==> src/rtl/loader_pkg.sv <==
// Shared types and constants for the configuration bitstream loader.
package loader_pkg;

  localparam int unsigned WORD_W = 8;

  localparam logic [7:0] CRC_POLY = 8'h07;
  localparam logic [7:0] CRC_INIT = 8'h00;

  typedef enum logic [2:0] {
    ST_IDLE = 3'd0,
    ST_LOAD = 3'd1,
    ST_CRC  = 3'd2,
    ST_DONE = 3'd3,
    ST_ERR  = 3'd4
  } state_e;

  // One serial CRC-8 step: feedback is the outgoing MSB xor the new bit.
  function automatic logic [7:0] crc8_step(input logic [7:0] crc, input logic b);
    logic fb;
    fb = crc[7] ^ b;
    return {crc[6:0], 1'b0} ^ (fb ? CRC_POLY : 8'h00);
  endfunction

endpackage

==> src/rtl/crc8_serial.sv <==
// Bit-serial CRC-8 accumulator; one bit folded in per enabled cycle.
module crc8_serial
  import loader_pkg::*;
(
  input  logic       i_clk,
  input  logic       i_rst,
  input  logic       i_clr,
  input  logic       i_en,
  input  logic       i_bit,
  output logic [7:0] o_crc
);

  logic [7:0] r_crc;

  // Clear wins over a same-cycle update so a new load always starts from init.
  always_ff @(posedge i_clk or posedge i_rst) begin
    if (i_rst) begin
      r_crc <= CRC_INIT;
    end else if (i_clr) begin
      r_crc <= CRC_INIT;
    end else if (i_en) begin
      r_crc <= crc8_step(r_crc, i_bit);
    end
  end

  assign o_crc = r_crc;

endmodule

==> src/rtl/cfg_bitstream_loader.sv <==
// Byte-stream to programming scan chain serialiser with trailing CRC-8 check.
module cfg_bitstream_loader #(
  parameter int unsigned CHAIN_LEN = 1024,
  parameter int unsigned WORD_W    = 8
) (
  input  logic              prog_clk,
  input  logic              rst,
  input  logic              start,
  input  logic              abort,
  input  logic [WORD_W-1:0] s_data,
  input  logic              s_valid,
  output logic              s_ready,
  output logic              prog_in,
  output logic              prog_en,
  output logic              busy,
  output logic              done,
  output logic              err
);

  import loader_pkg::*;

  localparam int unsigned CNT_W = $clog2(CHAIN_LEN + 1);
  localparam int unsigned VLD_W = $clog2(WORD_W + 1);
  localparam logic [CNT_W-1:0] LAST_IDX = CNT_W'(CHAIN_LEN - 1);

  state_e            r_state;
  state_e            w_state_nxt;
  logic [WORD_W-1:0] r_buf;
  logic [VLD_W-1:0]  r_vld;
  logic [CNT_W-1:0]  r_bit_cnt;
  logic              r_prog_in;
  logic              r_prog_en;
  logic              r_done;
  logic              r_err;

  logic              w_start_load;
  logic              w_active;
  logic              w_shift;
  logic              w_last_bit;
  logic              w_accept;
  logic              w_s_ready;
  logic              w_busy;
  logic              w_crc_match;
  logic [7:0]        w_crc;

  // A bit leaves the buffer whenever one is held in LOAD and no abort is pending.
  assign w_start_load = (r_state == ST_IDLE) && start;
  assign w_active     = (r_state == ST_LOAD) || (r_state == ST_CRC);
  assign w_shift      = (r_state == ST_LOAD) && (r_vld != '0) && !abort;
  assign w_last_bit   = w_shift && (r_bit_cnt == LAST_IDX);
  assign w_accept     = s_valid && w_s_ready;
  assign w_crc_match  = (s_data == w_crc);

  // State register.
  always_ff @(posedge prog_clk or posedge rst) begin
    if (rst) begin
      r_state <= ST_IDLE;
    end else begin
      r_state <= w_state_nxt;
    end
  end

  // Next-state logic; abort beats a same-cycle CRC byte accept.
  always_comb begin
    w_state_nxt = r_state;
    case (r_state)
      ST_IDLE: begin
        if (start) w_state_nxt = ST_LOAD;
      end
      ST_LOAD: begin
        if (abort)           w_state_nxt = ST_ERR;
        else if (w_last_bit) w_state_nxt = ST_CRC;
      end
      ST_CRC: begin
        if (abort)         w_state_nxt = ST_ERR;
        else if (w_accept) w_state_nxt = w_crc_match ? ST_DONE : ST_ERR;
      end
      ST_DONE, ST_ERR: begin
        if (start) w_state_nxt = ST_IDLE;
      end
      default: w_state_nxt = ST_IDLE;
    endcase
  end

  // Handshake/status decode; refill when empty or on the last buffered bit,
  // but never once the final chain bit is leaving (that byte is the CRC).
  always_comb begin
    w_s_ready = 1'b0;
    w_busy    = 1'b0;
    case (r_state)
      ST_LOAD: begin
        w_busy    = 1'b1;
        w_s_ready = !abort && !w_last_bit &&
                    ((r_vld == '0) || (r_vld == VLD_W'(1)));
      end
      ST_CRC: begin
        w_busy    = 1'b1;
        w_s_ready = !abort;
      end
      default: begin
        w_s_ready = 1'b0;
        w_busy    = 1'b0;
      end
    endcase
  end

  // Shift buffer, bit counter, registered chain drive and sticky status flags.
  always_ff @(posedge prog_clk or posedge rst) begin
    if (rst) begin
      r_buf     <= '0;
      r_vld     <= '0;
      r_bit_cnt <= '0;
      r_prog_in <= 1'b0;
      r_prog_en <= 1'b0;
      r_done    <= 1'b0;
      r_err     <= 1'b0;
    end else begin
      r_prog_en <= w_shift;
      r_prog_in <= w_shift ? r_buf[WORD_W-1] : 1'b0;
      if (w_start_load) begin
        r_buf     <= '0;
        r_vld     <= '0;
        r_bit_cnt <= '0;
        r_done    <= 1'b0;
        r_err     <= 1'b0;
      end else if (w_active) begin
        // Leftover bits of a partial final byte are dropped here.
        if (abort || w_last_bit) begin
          r_buf <= '0;
          r_vld <= '0;
        end else if (w_accept && (r_state == ST_LOAD)) begin
          r_buf <= s_data;
          r_vld <= VLD_W'(WORD_W);
        end else if (w_shift) begin
          r_buf <= {r_buf[WORD_W-2:0], 1'b0};
          r_vld <= r_vld - VLD_W'(1);
        end
        if (w_shift) begin
          r_bit_cnt <= r_bit_cnt + CNT_W'(1);
        end
        if (abort) begin
          r_err <= 1'b1;
        end else if ((r_state == ST_CRC) && w_accept) begin
          r_done <= w_crc_match;
          r_err  <= !w_crc_match;
        end
      end
    end
  end

  crc8_serial u_crc (
    .i_clk (prog_clk),
    .i_rst (rst),
    .i_clr (w_start_load),
    .i_en  (w_shift),
    .i_bit (r_buf[WORD_W-1]),
    .o_crc (w_crc)
  );

  assign s_ready = w_s_ready;
  assign busy    = w_busy;
  assign prog_in = r_prog_in;
  assign prog_en = r_prog_en;
  assign done    = r_done;
  assign err     = r_err;

endmodule

==> config.mk <==
export PLATFORM = ihp-sg13g2
export DESIGN_NAME = cfg_bitstream_loader
export DESIGN_NICKNAME = d
export VERILOG_FILES = /design/src/rtl/loader_pkg.sv /design/src/rtl/crc8_serial.sv /design/src/rtl/cfg_bitstream_loader.sv
export SDC_FILE = /design/constraint.sdc
export NUM_CORES = 1
export LEC_CHECK = 0
export BUFFER_PORTS_ARGS = -buffer_cell sg13g2_buf_1
export CORE_UTILIZATION = 50
export CTS_CLUSTER_DIAMETER = 40
export CTS_CLUSTER_SIZE = 4
export DETAILED_ROUTE_END_ITERATION = 7
export HOLD_SLACK_MARGIN = 0.1
export PLACE_DENSITY = 0.7
export SLEW_MARGIN = 40
export SYNTH_ARGS = -nofsm -noshare
export SYNTH_HDL_FRONTEND = slang
export SYNTH_SLANG_ARGS = --single-unit
export TNS_END_PERCENT = 100
==> constraint.sdc <==
create_clock -name prog_clk -period 1.5 [get_ports prog_clk]
set_input_delay 0.075 -clock prog_clk [delete_from_list [all_inputs] [get_ports prog_clk]]
set_output_delay 0.075 -clock prog_clk [all_outputs]
set_load 0.005 [all_outputs]
# After elaboration in Yosys (flattened, before gate mapping)
# Index checks and enable logic that the tools add are counted.
[classes]
addsub = 2
mul = 0
n_div = 0
order_cmp = 0
eq_ne = 12
shifts = 0
muxes = 35
bitwise_logic = 2
n_reduce_logical = 30
[ops]
columns = ["operator", "count"]
rows = [
  ["$mux W8", 7],
  ["$mux W11", 3],
  ["$mux W3", 8],
  ["$mux W4", 5],
  ["$pmux W3 S4", 1],
  ["$add A11 B1 Y11 const B", 1],
  ["$eq A11 B10 Y1 const B", 1],
  ["$mux W1", 10],
  ["$logic_and A1 B1 Y1", 9],
  ["$eq A8 B8 Y1", 1],
  ["$reduce_bool A4 Y1", 2],
  ["$xor A8 B8 Y8", 1],
  ["$eq A3 B2 Y1 const B", 2],
  ["$ne A3 B3 Y1 const B", 2],
  ["$reduce_and A2 Y1", 3],
  ["$reduce_bool A2 Y1", 3],
  ["$eq A4 B1 Y1 const B", 1],
  ["$logic_not A4 Y1", 1],
  ["$ne A2 B2 Y1 const B", 2],
  ["$reduce_and A4 Y1", 1],
  ["$reduce_or A2 Y1", 2],
  ["$sub A4 B1 Y4 const B", 1],
  ["$eq A3 B1 Y1 const B", 1],
  ["$eq A3 B3 Y1 const B", 1],
  ["8 further kinds", 12],
]
[word_totals]
ff_bits = 38
latchBits = 0
ram_bits = 0
rom_bits = 0
in_bits = 13
output_inout_bits = 6
word_cells = 90
memories = 0

# Depth between registers and ports, before layout
# Gate-level depths: netlist of the first run.
[depth]
depth_word = 14
mapped_depth = 8
mapped_depth_nobuf = 6

# Modules after synthesis
# Synthesis of the first run repeated with hierarchy kept, for this count alone.
[unflattened]
cells_unflattened = 248
area_unflattened_um2 = 3890.0
[by_module_without_submodules]
columns = ["mod", "n_inst", "cells_per_inst", "area_per_inst_um2", "seq_area_each_um2"]
rows = [
  ["cfg_bitstream_loader", 1, 207, 3196.9, 1469.7],
  ["crc8_serial", 1, 41, 693.1, 391.9],
]

# Worst setup path after synthesis of the first run
# Ideal clock, no wire load.
[synth_timing]
path_type = "register -> register"
from = "reg r_state[1]"
to = "reg r_bit_cnt[8]"
setup_ns = 0.122
arrival_time_ns = 0.994
t_required_ns = 1.378
path_slack_ns = 0.384
stages_incl_launch_ff = 7
n_path_buf = 1
synth_period_minus_slack_ns = 1.116
cell_sequence = "dfrbpq_1 > buf_16 > or2_1 > nor4_2 > nand4_1 > xor2_1 > nor2_1"
[synth_via]
elab_chain_cells = 5
word_cells_on_any_way = 11
classes_between = "2 x eq/ne; 1 x mux; 8 x reduce/logical"
[synth_rtl]
columns = ["item", "line", "source"]
rows = [
  ["start, declared", "cfg_bitstream_loader.sv:26", "state_e r_state;"],
  ["start signal, assigned", "cfg_bitstream_loader.sv:59", "r_state <= w_state_nxt;"],
  ["$eq A3 B1 Y1", "cfg_bitstream_loader.sv:48, cfg_bitstream_loader.sv:49", ""],
  ["$logic_and A1 B1 Y1 (2 in a row)", "cfg_bitstream_loader.sv:49", "assign w_shift = (r_state == ST_LOAD) && (r_vld != '0) && !abort;"],
  ["$reduce_bool A2 Y1 (no source line)", "--", ""],
  ["$reduce_and A2 Y1 (no source line)", "--", ""],
  ["end signal, assigned", "cfg_bitstream_loader.sv:139", "r_bit_cnt <= r_bit_cnt + CNT_W'(1);"],
  ["end, declared", "cfg_bitstream_loader.sv:30", "logic [CNT_W-1:0] r_bit_cnt;"],
]
# Several ways; a longest one is shown, not always the timed one.
# A chain may end at the register's enable or synchronous reset.

# Final worst setup path of the first run
[layout_timing]
from = "reg r_state[0]"
to = "reg r_buf[3]"
[layout_via]
elab_chain_cells = 14
word_cells_on_any_way = 22
classes_between = "2 x eq/ne; 5 x mux; 15 x reduce/logical"
[layout_rtl]
columns = ["item", "line", "source"]
rows = [
  ["$eq A3 B1 Y1", "--", ""],
  ["$logic_and A1 B1 Y1 (2 in a row)", "cfg_bitstream_loader.sv:49", ""],
  ["$logic_and A1 B1 Y1", "cfg_bitstream_loader.sv:50", "assign w_last_bit = w_shift && (r_bit_cnt == LAST_IDX);"],
  ["$logic_not A1 Y1", "cfg_bitstream_loader.sv:93", "w_s_ready = !abort && !w_last_bit &&"],
  ["$logic_and A1 B1 Y1 (2 in a row)", "cfg_bitstream_loader.sv:93", ""],
  ["$pmux W1 S2", "cfg_bitstream_loader.sv:90", "case (r_state)"],
  ["$logic_and A1 B1 Y1", "cfg_bitstream_loader.sv:51", "assign w_accept = s_valid && w_s_ready;"],
  ["$logic_and A1 B1 Y1", "cfg_bitstream_loader.sv:131", "end else if (w_accept && (r_state == ST_LOAD)) begin"],
  ["$mux W8", "cfg_bitstream_loader.sv:131", ""],
  ["$mux W8", "cfg_bitstream_loader.sv:128", "if (abort || w_last_bit) begin"],
  ["$mux W8", "cfg_bitstream_loader.sv:126", "end else if (w_active) begin"],
  ["$mux W8", "cfg_bitstream_loader.sv:120", "if (w_start_load) begin"],
  ["end signal, assigned", "cfg_bitstream_loader.sv:132", "r_buf <= s_data;"],
  ["end signal, assigned", "cfg_bitstream_loader.sv:135", "r_buf <= {r_buf[WORD_W-2:0], 1'b0};"],
  ["end, declared", "cfg_bitstream_loader.sv:28", "logic [WORD_W-1:0] r_buf;"],
]
# Several ways; a longest one is shown, not always the timed one. The select of a mux whose other input is x is not followed.

==> results of run 1 <==
[tightest hold or removal path, stage by stage]
cell and delay [ns]:
buf_1 0.09, or4_1 0.12, a22oi_1 0.06
[cell families after synthesis]
group	after synthesis	share of synthesized area (%)
AND/OR/NAND/NOR	103	24.7
flip-flops	38	46.8
AO/OA/AOI/OAI	37	9.53
buffers and inverters	33	7.21
XOR/XNOR	21	7.66
multiplexers	9	4.11
[area by class of cell]
class	count	area (um^2)	share of cell area [%]
clock inverter	2	10.9	0.255
inverter	21	114	2.67
timing repair buffer	43	330	7.72
sequential	38	1860	43.5
multi-input combinational	170	1830	42.8
clock buffer	9	131	3.05
[final timing paths]
path	startpoint	end	slack [ns]	depth (start not counted)
worst max-delay path	r_state[0]$_DFFE_PP0P_	r_buf[3]$_DFFE_PP0P_	0.14	6
worst min-delay path	abort	r_vld[3]$_DFFE_PP0P_	0.16	3
worst max register to register	r_state[0]$_DFFE_PP0P_	r_buf[3]$_DFFE_PP0P_	0.14	6
worst min register to register	r_buf[4]$_DFFE_PP0P_	r_buf[4]$_DFFE_PP0P_	0.31	1
max in group asynchronous	rst	r_buf[4]$_DFFE_PP0P_	0.52	5
min in group asynchronous	rst	u_crc.o_crc[4]$_DFFE_PP0P_	0.43	3
[metal layers]
layer   GRT usage, %  wire length (um)
Metal2          16.2              3470
Metal3          10.2              3050
Metal4             0               144
Metal5             0                 5
[flip-flops by register name, summed over array words and instances, names as in the netlist]
register / cells
prog_in: 1
prog_en: 1
err: 1
r_state: 3
r_bit_cnt: 11
u_crc.o_crc: 8
r_vld: 4
done: 1
r_buf: 8
[Yosys cell counts]
cell type,number
a21o_1,9
a21oi_1,8
a221oi_1,1
a22oi_1,3
and2_1,6
and3_1,2
buf_1,2
buf_16,1
buf_2,5
buf_4,3
buf_8,1
dfrbpq_1,38
inv_1,21
mux2_1,9
nand2_1,13
nand2_2,1
nand2b_1,1
nand2b_2,1
nand3_1,20
nand4_1,12
nor2_1,18
nor2_2,1
nor2b_1,5
nor3_1,12
nor4_1,2
nor4_2,3
o21ai_1,16
or2_1,2
or3_2,1
or4_1,2
or4_2,1
xnor2_1,12
xor2_1,9
[repair_timing]
item                                   in CTS  in global routing
hold buffers                                2                  0
setup buffers                               0                  0
endpoints found under the hold margin       2                  0
[per-stage QoR]
stage / util [%] / instances / hold slack [ns]
5_1_grt: 55.4 / 283 / 0.169
4_1_cts: 55.4 / 283 / 0.140
2_1_floorplan: - / 241 / 0.230
3_3_place_gp: 53.1 / 270 / 0.276
6_report: 55.4 / 283 / 0.160
3_5_place_dp: 53.1 / 270 / 0.280
[power by group through the flow]
| stage | sequential, mW | clock, mW | combinational, mW |
|---|---|---|---|
| global placement | 1.63 | 0 | 0.602 |
| CTS | 1.61 | 0.457 | 0.615 |
| global route | 1.62 | 0.497 | 0.703 |
| detailed placement | 1.63 | 0 | 0.608 |
| finish | 1.61 | 0.444 | 0.618 |
| floorplan | 1.59 | 0 | 0.497 |
==> out/metrics.csv, run 1 <==
metric,value,unit
clk_pin_slew,0.04,ns
drive_above_1_share,6.01,%
hold_violations,0,
worstSetupPathType,register to register,
switchingPower,685,uW
grt.total_usage,6.42,%
power_density,625,nW/um^2
fmax,0.737,GHz
worstHoldPathType,input pin to register,
die_width,124,um
ys_seq_elements,38,
cp_top_family,simple AND/OR/NAND/NOR gates,
num_rows,23,
critPathMaxFanout,8,
ir_worst_vdd,5260,uV
drt_pass1_iterations,4,
critical_path_buf_inv_count,1,
period_minus_slack,1.36,ns
maxSlewViolCount,0,
syn_nets,254,
cts_resized,0,
synth_area,3980,um^2
grt_max_degree,9,
syn_area_per_cell,16.5,um^2
maxSlewHeadroom,86.2,%
io_pins,19,
synthToLayoutAreaGrowth,7.53,%
overflow,0,
skew,0.00502,ns
finalCritPeriodShare,90.5,%
drt_iter0_markers,165,
synth_area_leader_cell,dfrbpq_1,
gp_congestion,0.510,
avgRoutedWirePerCell,23.6,um
p_total,2.67,mW
cts_tree,built,
setup_viol,0,
dieArea,15400,um^2
synth.distinct_cells,33,
num_antenna_cells,0,
cpPeakStageDelay,0.26,ns
dpl_cell_area,4100,um^2
taps,0,
status,"complete, no violations",
initial_utilization,51.5,%
layout_common_cells,"41 x buf_1, 38 x dfrbpq_1, 23 x inv_1, 20 x nand3_1, 18 x nor2_1",
clockRootBuffer,buf_4,
max_cap_viol_count,0,
crit_arrival,1.47,ns
coreArea,7720,um^2
p_leak,230,nW
grt_first_pass_wirelength,11200,um
fp.dieH,124,um
power_frac_clock,16.6,%
clock-sinks,38,
p_int,1.99,mW
dp_hpwl,5150,um
p_sw_share,25.6,%
power_frac_comb,23.1,%
synth_area_leaders,"dfrbpq_1 47%, nand3_1 4.6%, xnor2_1 4.4%",
n_fill_cell,437,
rsz0062_at_grt,false,
fin_setup_tns,0,ns
totalWireLength,6670,um
viasPerCell,6.33,
crit_slowest_cell,dfrbpq_1,
final_antenna_net_count,0,
power_frac_seq,60.3,%
synth_top_area_share,46.8,%
synth_warnings,1,
worstPathCellList,nor2b_1 -> nand3_1 -> buf_1 -> mux2_1 -> nor3_1 -> a21o_1,
antenna_found_initial,0,
cts_buffers,9,
clk_latency,0.22,ns
vias,1791,
startpoint_type,register,
setup_slack,0.143,ns
htreeDepth,3,
final_common_cell,buf_1,
fin_nets,296,
drc,0,
cp_data_required_time,1.61,ns
synthesis.instances,241,
postLayoutCellArea,4280,um^2
worst_pin_slew,0.346,ns
portBuffers,18,
clockBufferDepth,2,
fanout_violations,0,
worst_setup_path_end_kind,register,
ys_seq_area_share,46.8,%
dp_slack,0.158,ns
grt_pass1_vias,1869,
Power figures use the tool's default switching activity.
==> inputs of run 2 (changes only) <==
Settings changed: CORE_MARGIN set to 18.
==> run 2 against run 1 <==
Count of clock-buffer cells in the layout stayed put. Largest power group unchanged. Wire length is 6.6% lower. Global-route usage is 0.60 points lower. Register-to-register slack better by 0.04 ns. Flip-flop and latch count stayed put. Via count is 5.3% lower. First-iteration DRC count is 43% lower. Critical path type unchanged. Clock skew is 0.0034 ns higher.
==> out/metrics.csv, run 2 (synthesis gave the netlist of run 1 again) <==
metric,value,unit,change
status,"complete, no violations",,unchanged
p_leak,232,nW,was 230 nW
portBuffers,18,,unchanged
worst_setup_path_end_kind,register,,unchanged
dpl_cell_area,4110,um^2,was 4100 um^2
die_width,125,um,was 124 um
fin_nets,293,,was 296
regMostFlops,r_bit_cnt,,unchanged
rsz0062_at_grt,false,,unchanged
grt.total_usage,5.82,%,was 6.42%
num_rows,23,,unchanged
final_common_cell,dfrbpq_1,,was buf_1
num_antenna_cells,0,,unchanged
fmax,0.757,GHz,was 0.737 GHz
clockBufferDepth,2,,unchanged
power_density,627,nW/um^2,was 625 nW/um^2
drt_pass1_iterations,4,,unchanged
cp_data_required_time,1.61,ns,about the same
coreArea,7720,um^2,unchanged
clk_pin_slew,0.04,ns,about the same
overflow,0,,unchanged
clock-sinks,38,,unchanged
dieArea,15700,um^2,was 15400 um^2
hold_violations,0,,unchanged
critPathMaxFanout,8,,unchanged
postCtsSetupBuffers,0,,unchanged
startpoint_type,register,,unchanged
dp_hpwl,4790,um,was 5150 um
max_cap_viol_count,0,,unchanged
taps,0,,unchanged
skew,0.00842,ns,was 0.00502 ns
grt_pass1_vias,1735,,was 1869
setup_viol,0,,unchanged
clockRootBuffer,buf_4,,unchanged
p_total,2.67,mW,about the same
n_fill_cell,440,,was 437
postLayoutCellArea,4250,um^2,was 4280 um^2
largest_reg_flops,11,,unchanged
ir_worst_vdd,6840,uV,was 5260 uV
layout_common_cells,"38 x dfrbpq_1, 37 x buf_1, 23 x inv_1, 20 x nand3_1, 18 x nor2_1",,"was 41 x buf_1, 38 x dfrbpq_1, 23 x inv_1, 20 x nand3_1, 18 x nor2_1"
fp.dieH,125,um,was 124 um
io_pins,19,,unchanged
cts_buffers,9,,unchanged
htreeDepth,3,,unchanged
vias,1696,,was 1791
crit_arrival,1.43,ns,was 1.47 ns
cts_tree,built,,unchanged
cts_hold_buf,0,,was 2
antenna_found_initial,0,,unchanged
avgRoutedWirePerCell,22.2,um,was 23.6 um
drt_iter0_markers,94,,was 165
clk_latency,0.23,ns,was 0.22 ns
synthToLayoutAreaGrowth,6.80,%,was 7.53%
viasPerCell,6.06,,was 6.33
initial_utilization,51.5,%,unchanged
fin_setup_tns,0,ns,unchanged
finalCritPeriodShare,88.1,%,was 90.5%
grt_max_degree,9,,unchanged
final_antenna_net_count,0,,unchanged
dr_wl_metal4,102,um,was 144 um
cts_resized,0,,unchanged
fanout_violations,0,,unchanged
worst_pin_slew,0.322,ns,was 0.346 ns
worstHoldPathType,input pin to register,,unchanged
period_minus_slack,1.32,ns,was 1.36 ns
gp_congestion,0.512,,was 0.510
worstSetupPathType,register to register,,unchanged
drive_above_1_share,7.14,%,was 6.01%
drc,0,,unchanged
wl_metal3,2830,um,was 3050 um
maxSlewHeadroom,87.2,%,was 86.2%
grt_first_pass_wirelength,10000,um,was 11200 um
maxSlewViolCount,0,,unchanged
totalWireLength,6230,um,was 6670 um
drt-metal2-wl,3290,um,was 3470 um
## run 2: critical path: stages, from the launching register on
cell	delay, ns
dfrbpq_1	0.20
nand4_1	0.20
nor4_2	0.23
and3_1	0.19
buf_1	0.18
nor3_1	0.08
a21o_1	0.11
## run 2: path summary, 6_finish.rpt
check	from	cells after the start	end	slack, ns
setup / recovery	r_bit_cnt[7]$_DFFE_PP0P_	6	r_buf[3]$_DFFE_PP0P_	0.18
hold / removal	s_data[0]	4	r_buf[0]$_DFFE_PP0P_	0.11
setup reg to reg	r_bit_cnt[7]$_DFFE_PP0P_	6	r_buf[3]$_DFFE_PP0P_	0.18
hold reg to reg	err$_DFFE_PP0P_	1	err$_DFFE_PP0P_	0.31
max in group asynchronous	rst	4	r_bit_cnt[9]$_DFFE_PP0P_	0.93
min in group asynchronous	rst	2	u_crc.o_crc[2]$_DFFE_PP0P_	0.14
## run 2: layer usage
metal,vias to the layer above,GRT usage [%],share of wire [%]
Metal1,937,-,-
Metal2,730,14.7,53
Metal3,29,9.26,45
Metal4,0,0,1.6
Metal5,-,0,0
## run 2: power by group
| part | switching (mW) | internal [mW] |
|---|---|---|
| clock | 0.228 | 0.223 |
| sequential | 0.0724 | 1.53 |
| combinational | 0.376 | 0.236 |
| total | 0.676 | 1.99 |
## run 2: cell type report
type / count / area (um^2) / area share [%]
clock buffer: 9 / 131 / 3.08
sequential: 38 / 1860 / 43.8
timing repair buffer: 40 / 301 / 7.09
inverter: 21 / 114 / 2.69
multi-input combinational: 170 / 1830 / 43.1
clock inverter: 2 / 10.9 / 0.256
## run 2: through the flow
stage	std cells	hold WS [ns]	setup WS (ns)	utilization (%)
after floorplan	241	0.230	0.384	-
after global placement	269	0.297	0.208	53.2
after detailed placement	269	0.299	0.180	53.2
after CTS	280	0.101	0.165	55.0
after global routing	280	0.106	0.0541	55.0
final	280	0.108	0.178	55.0
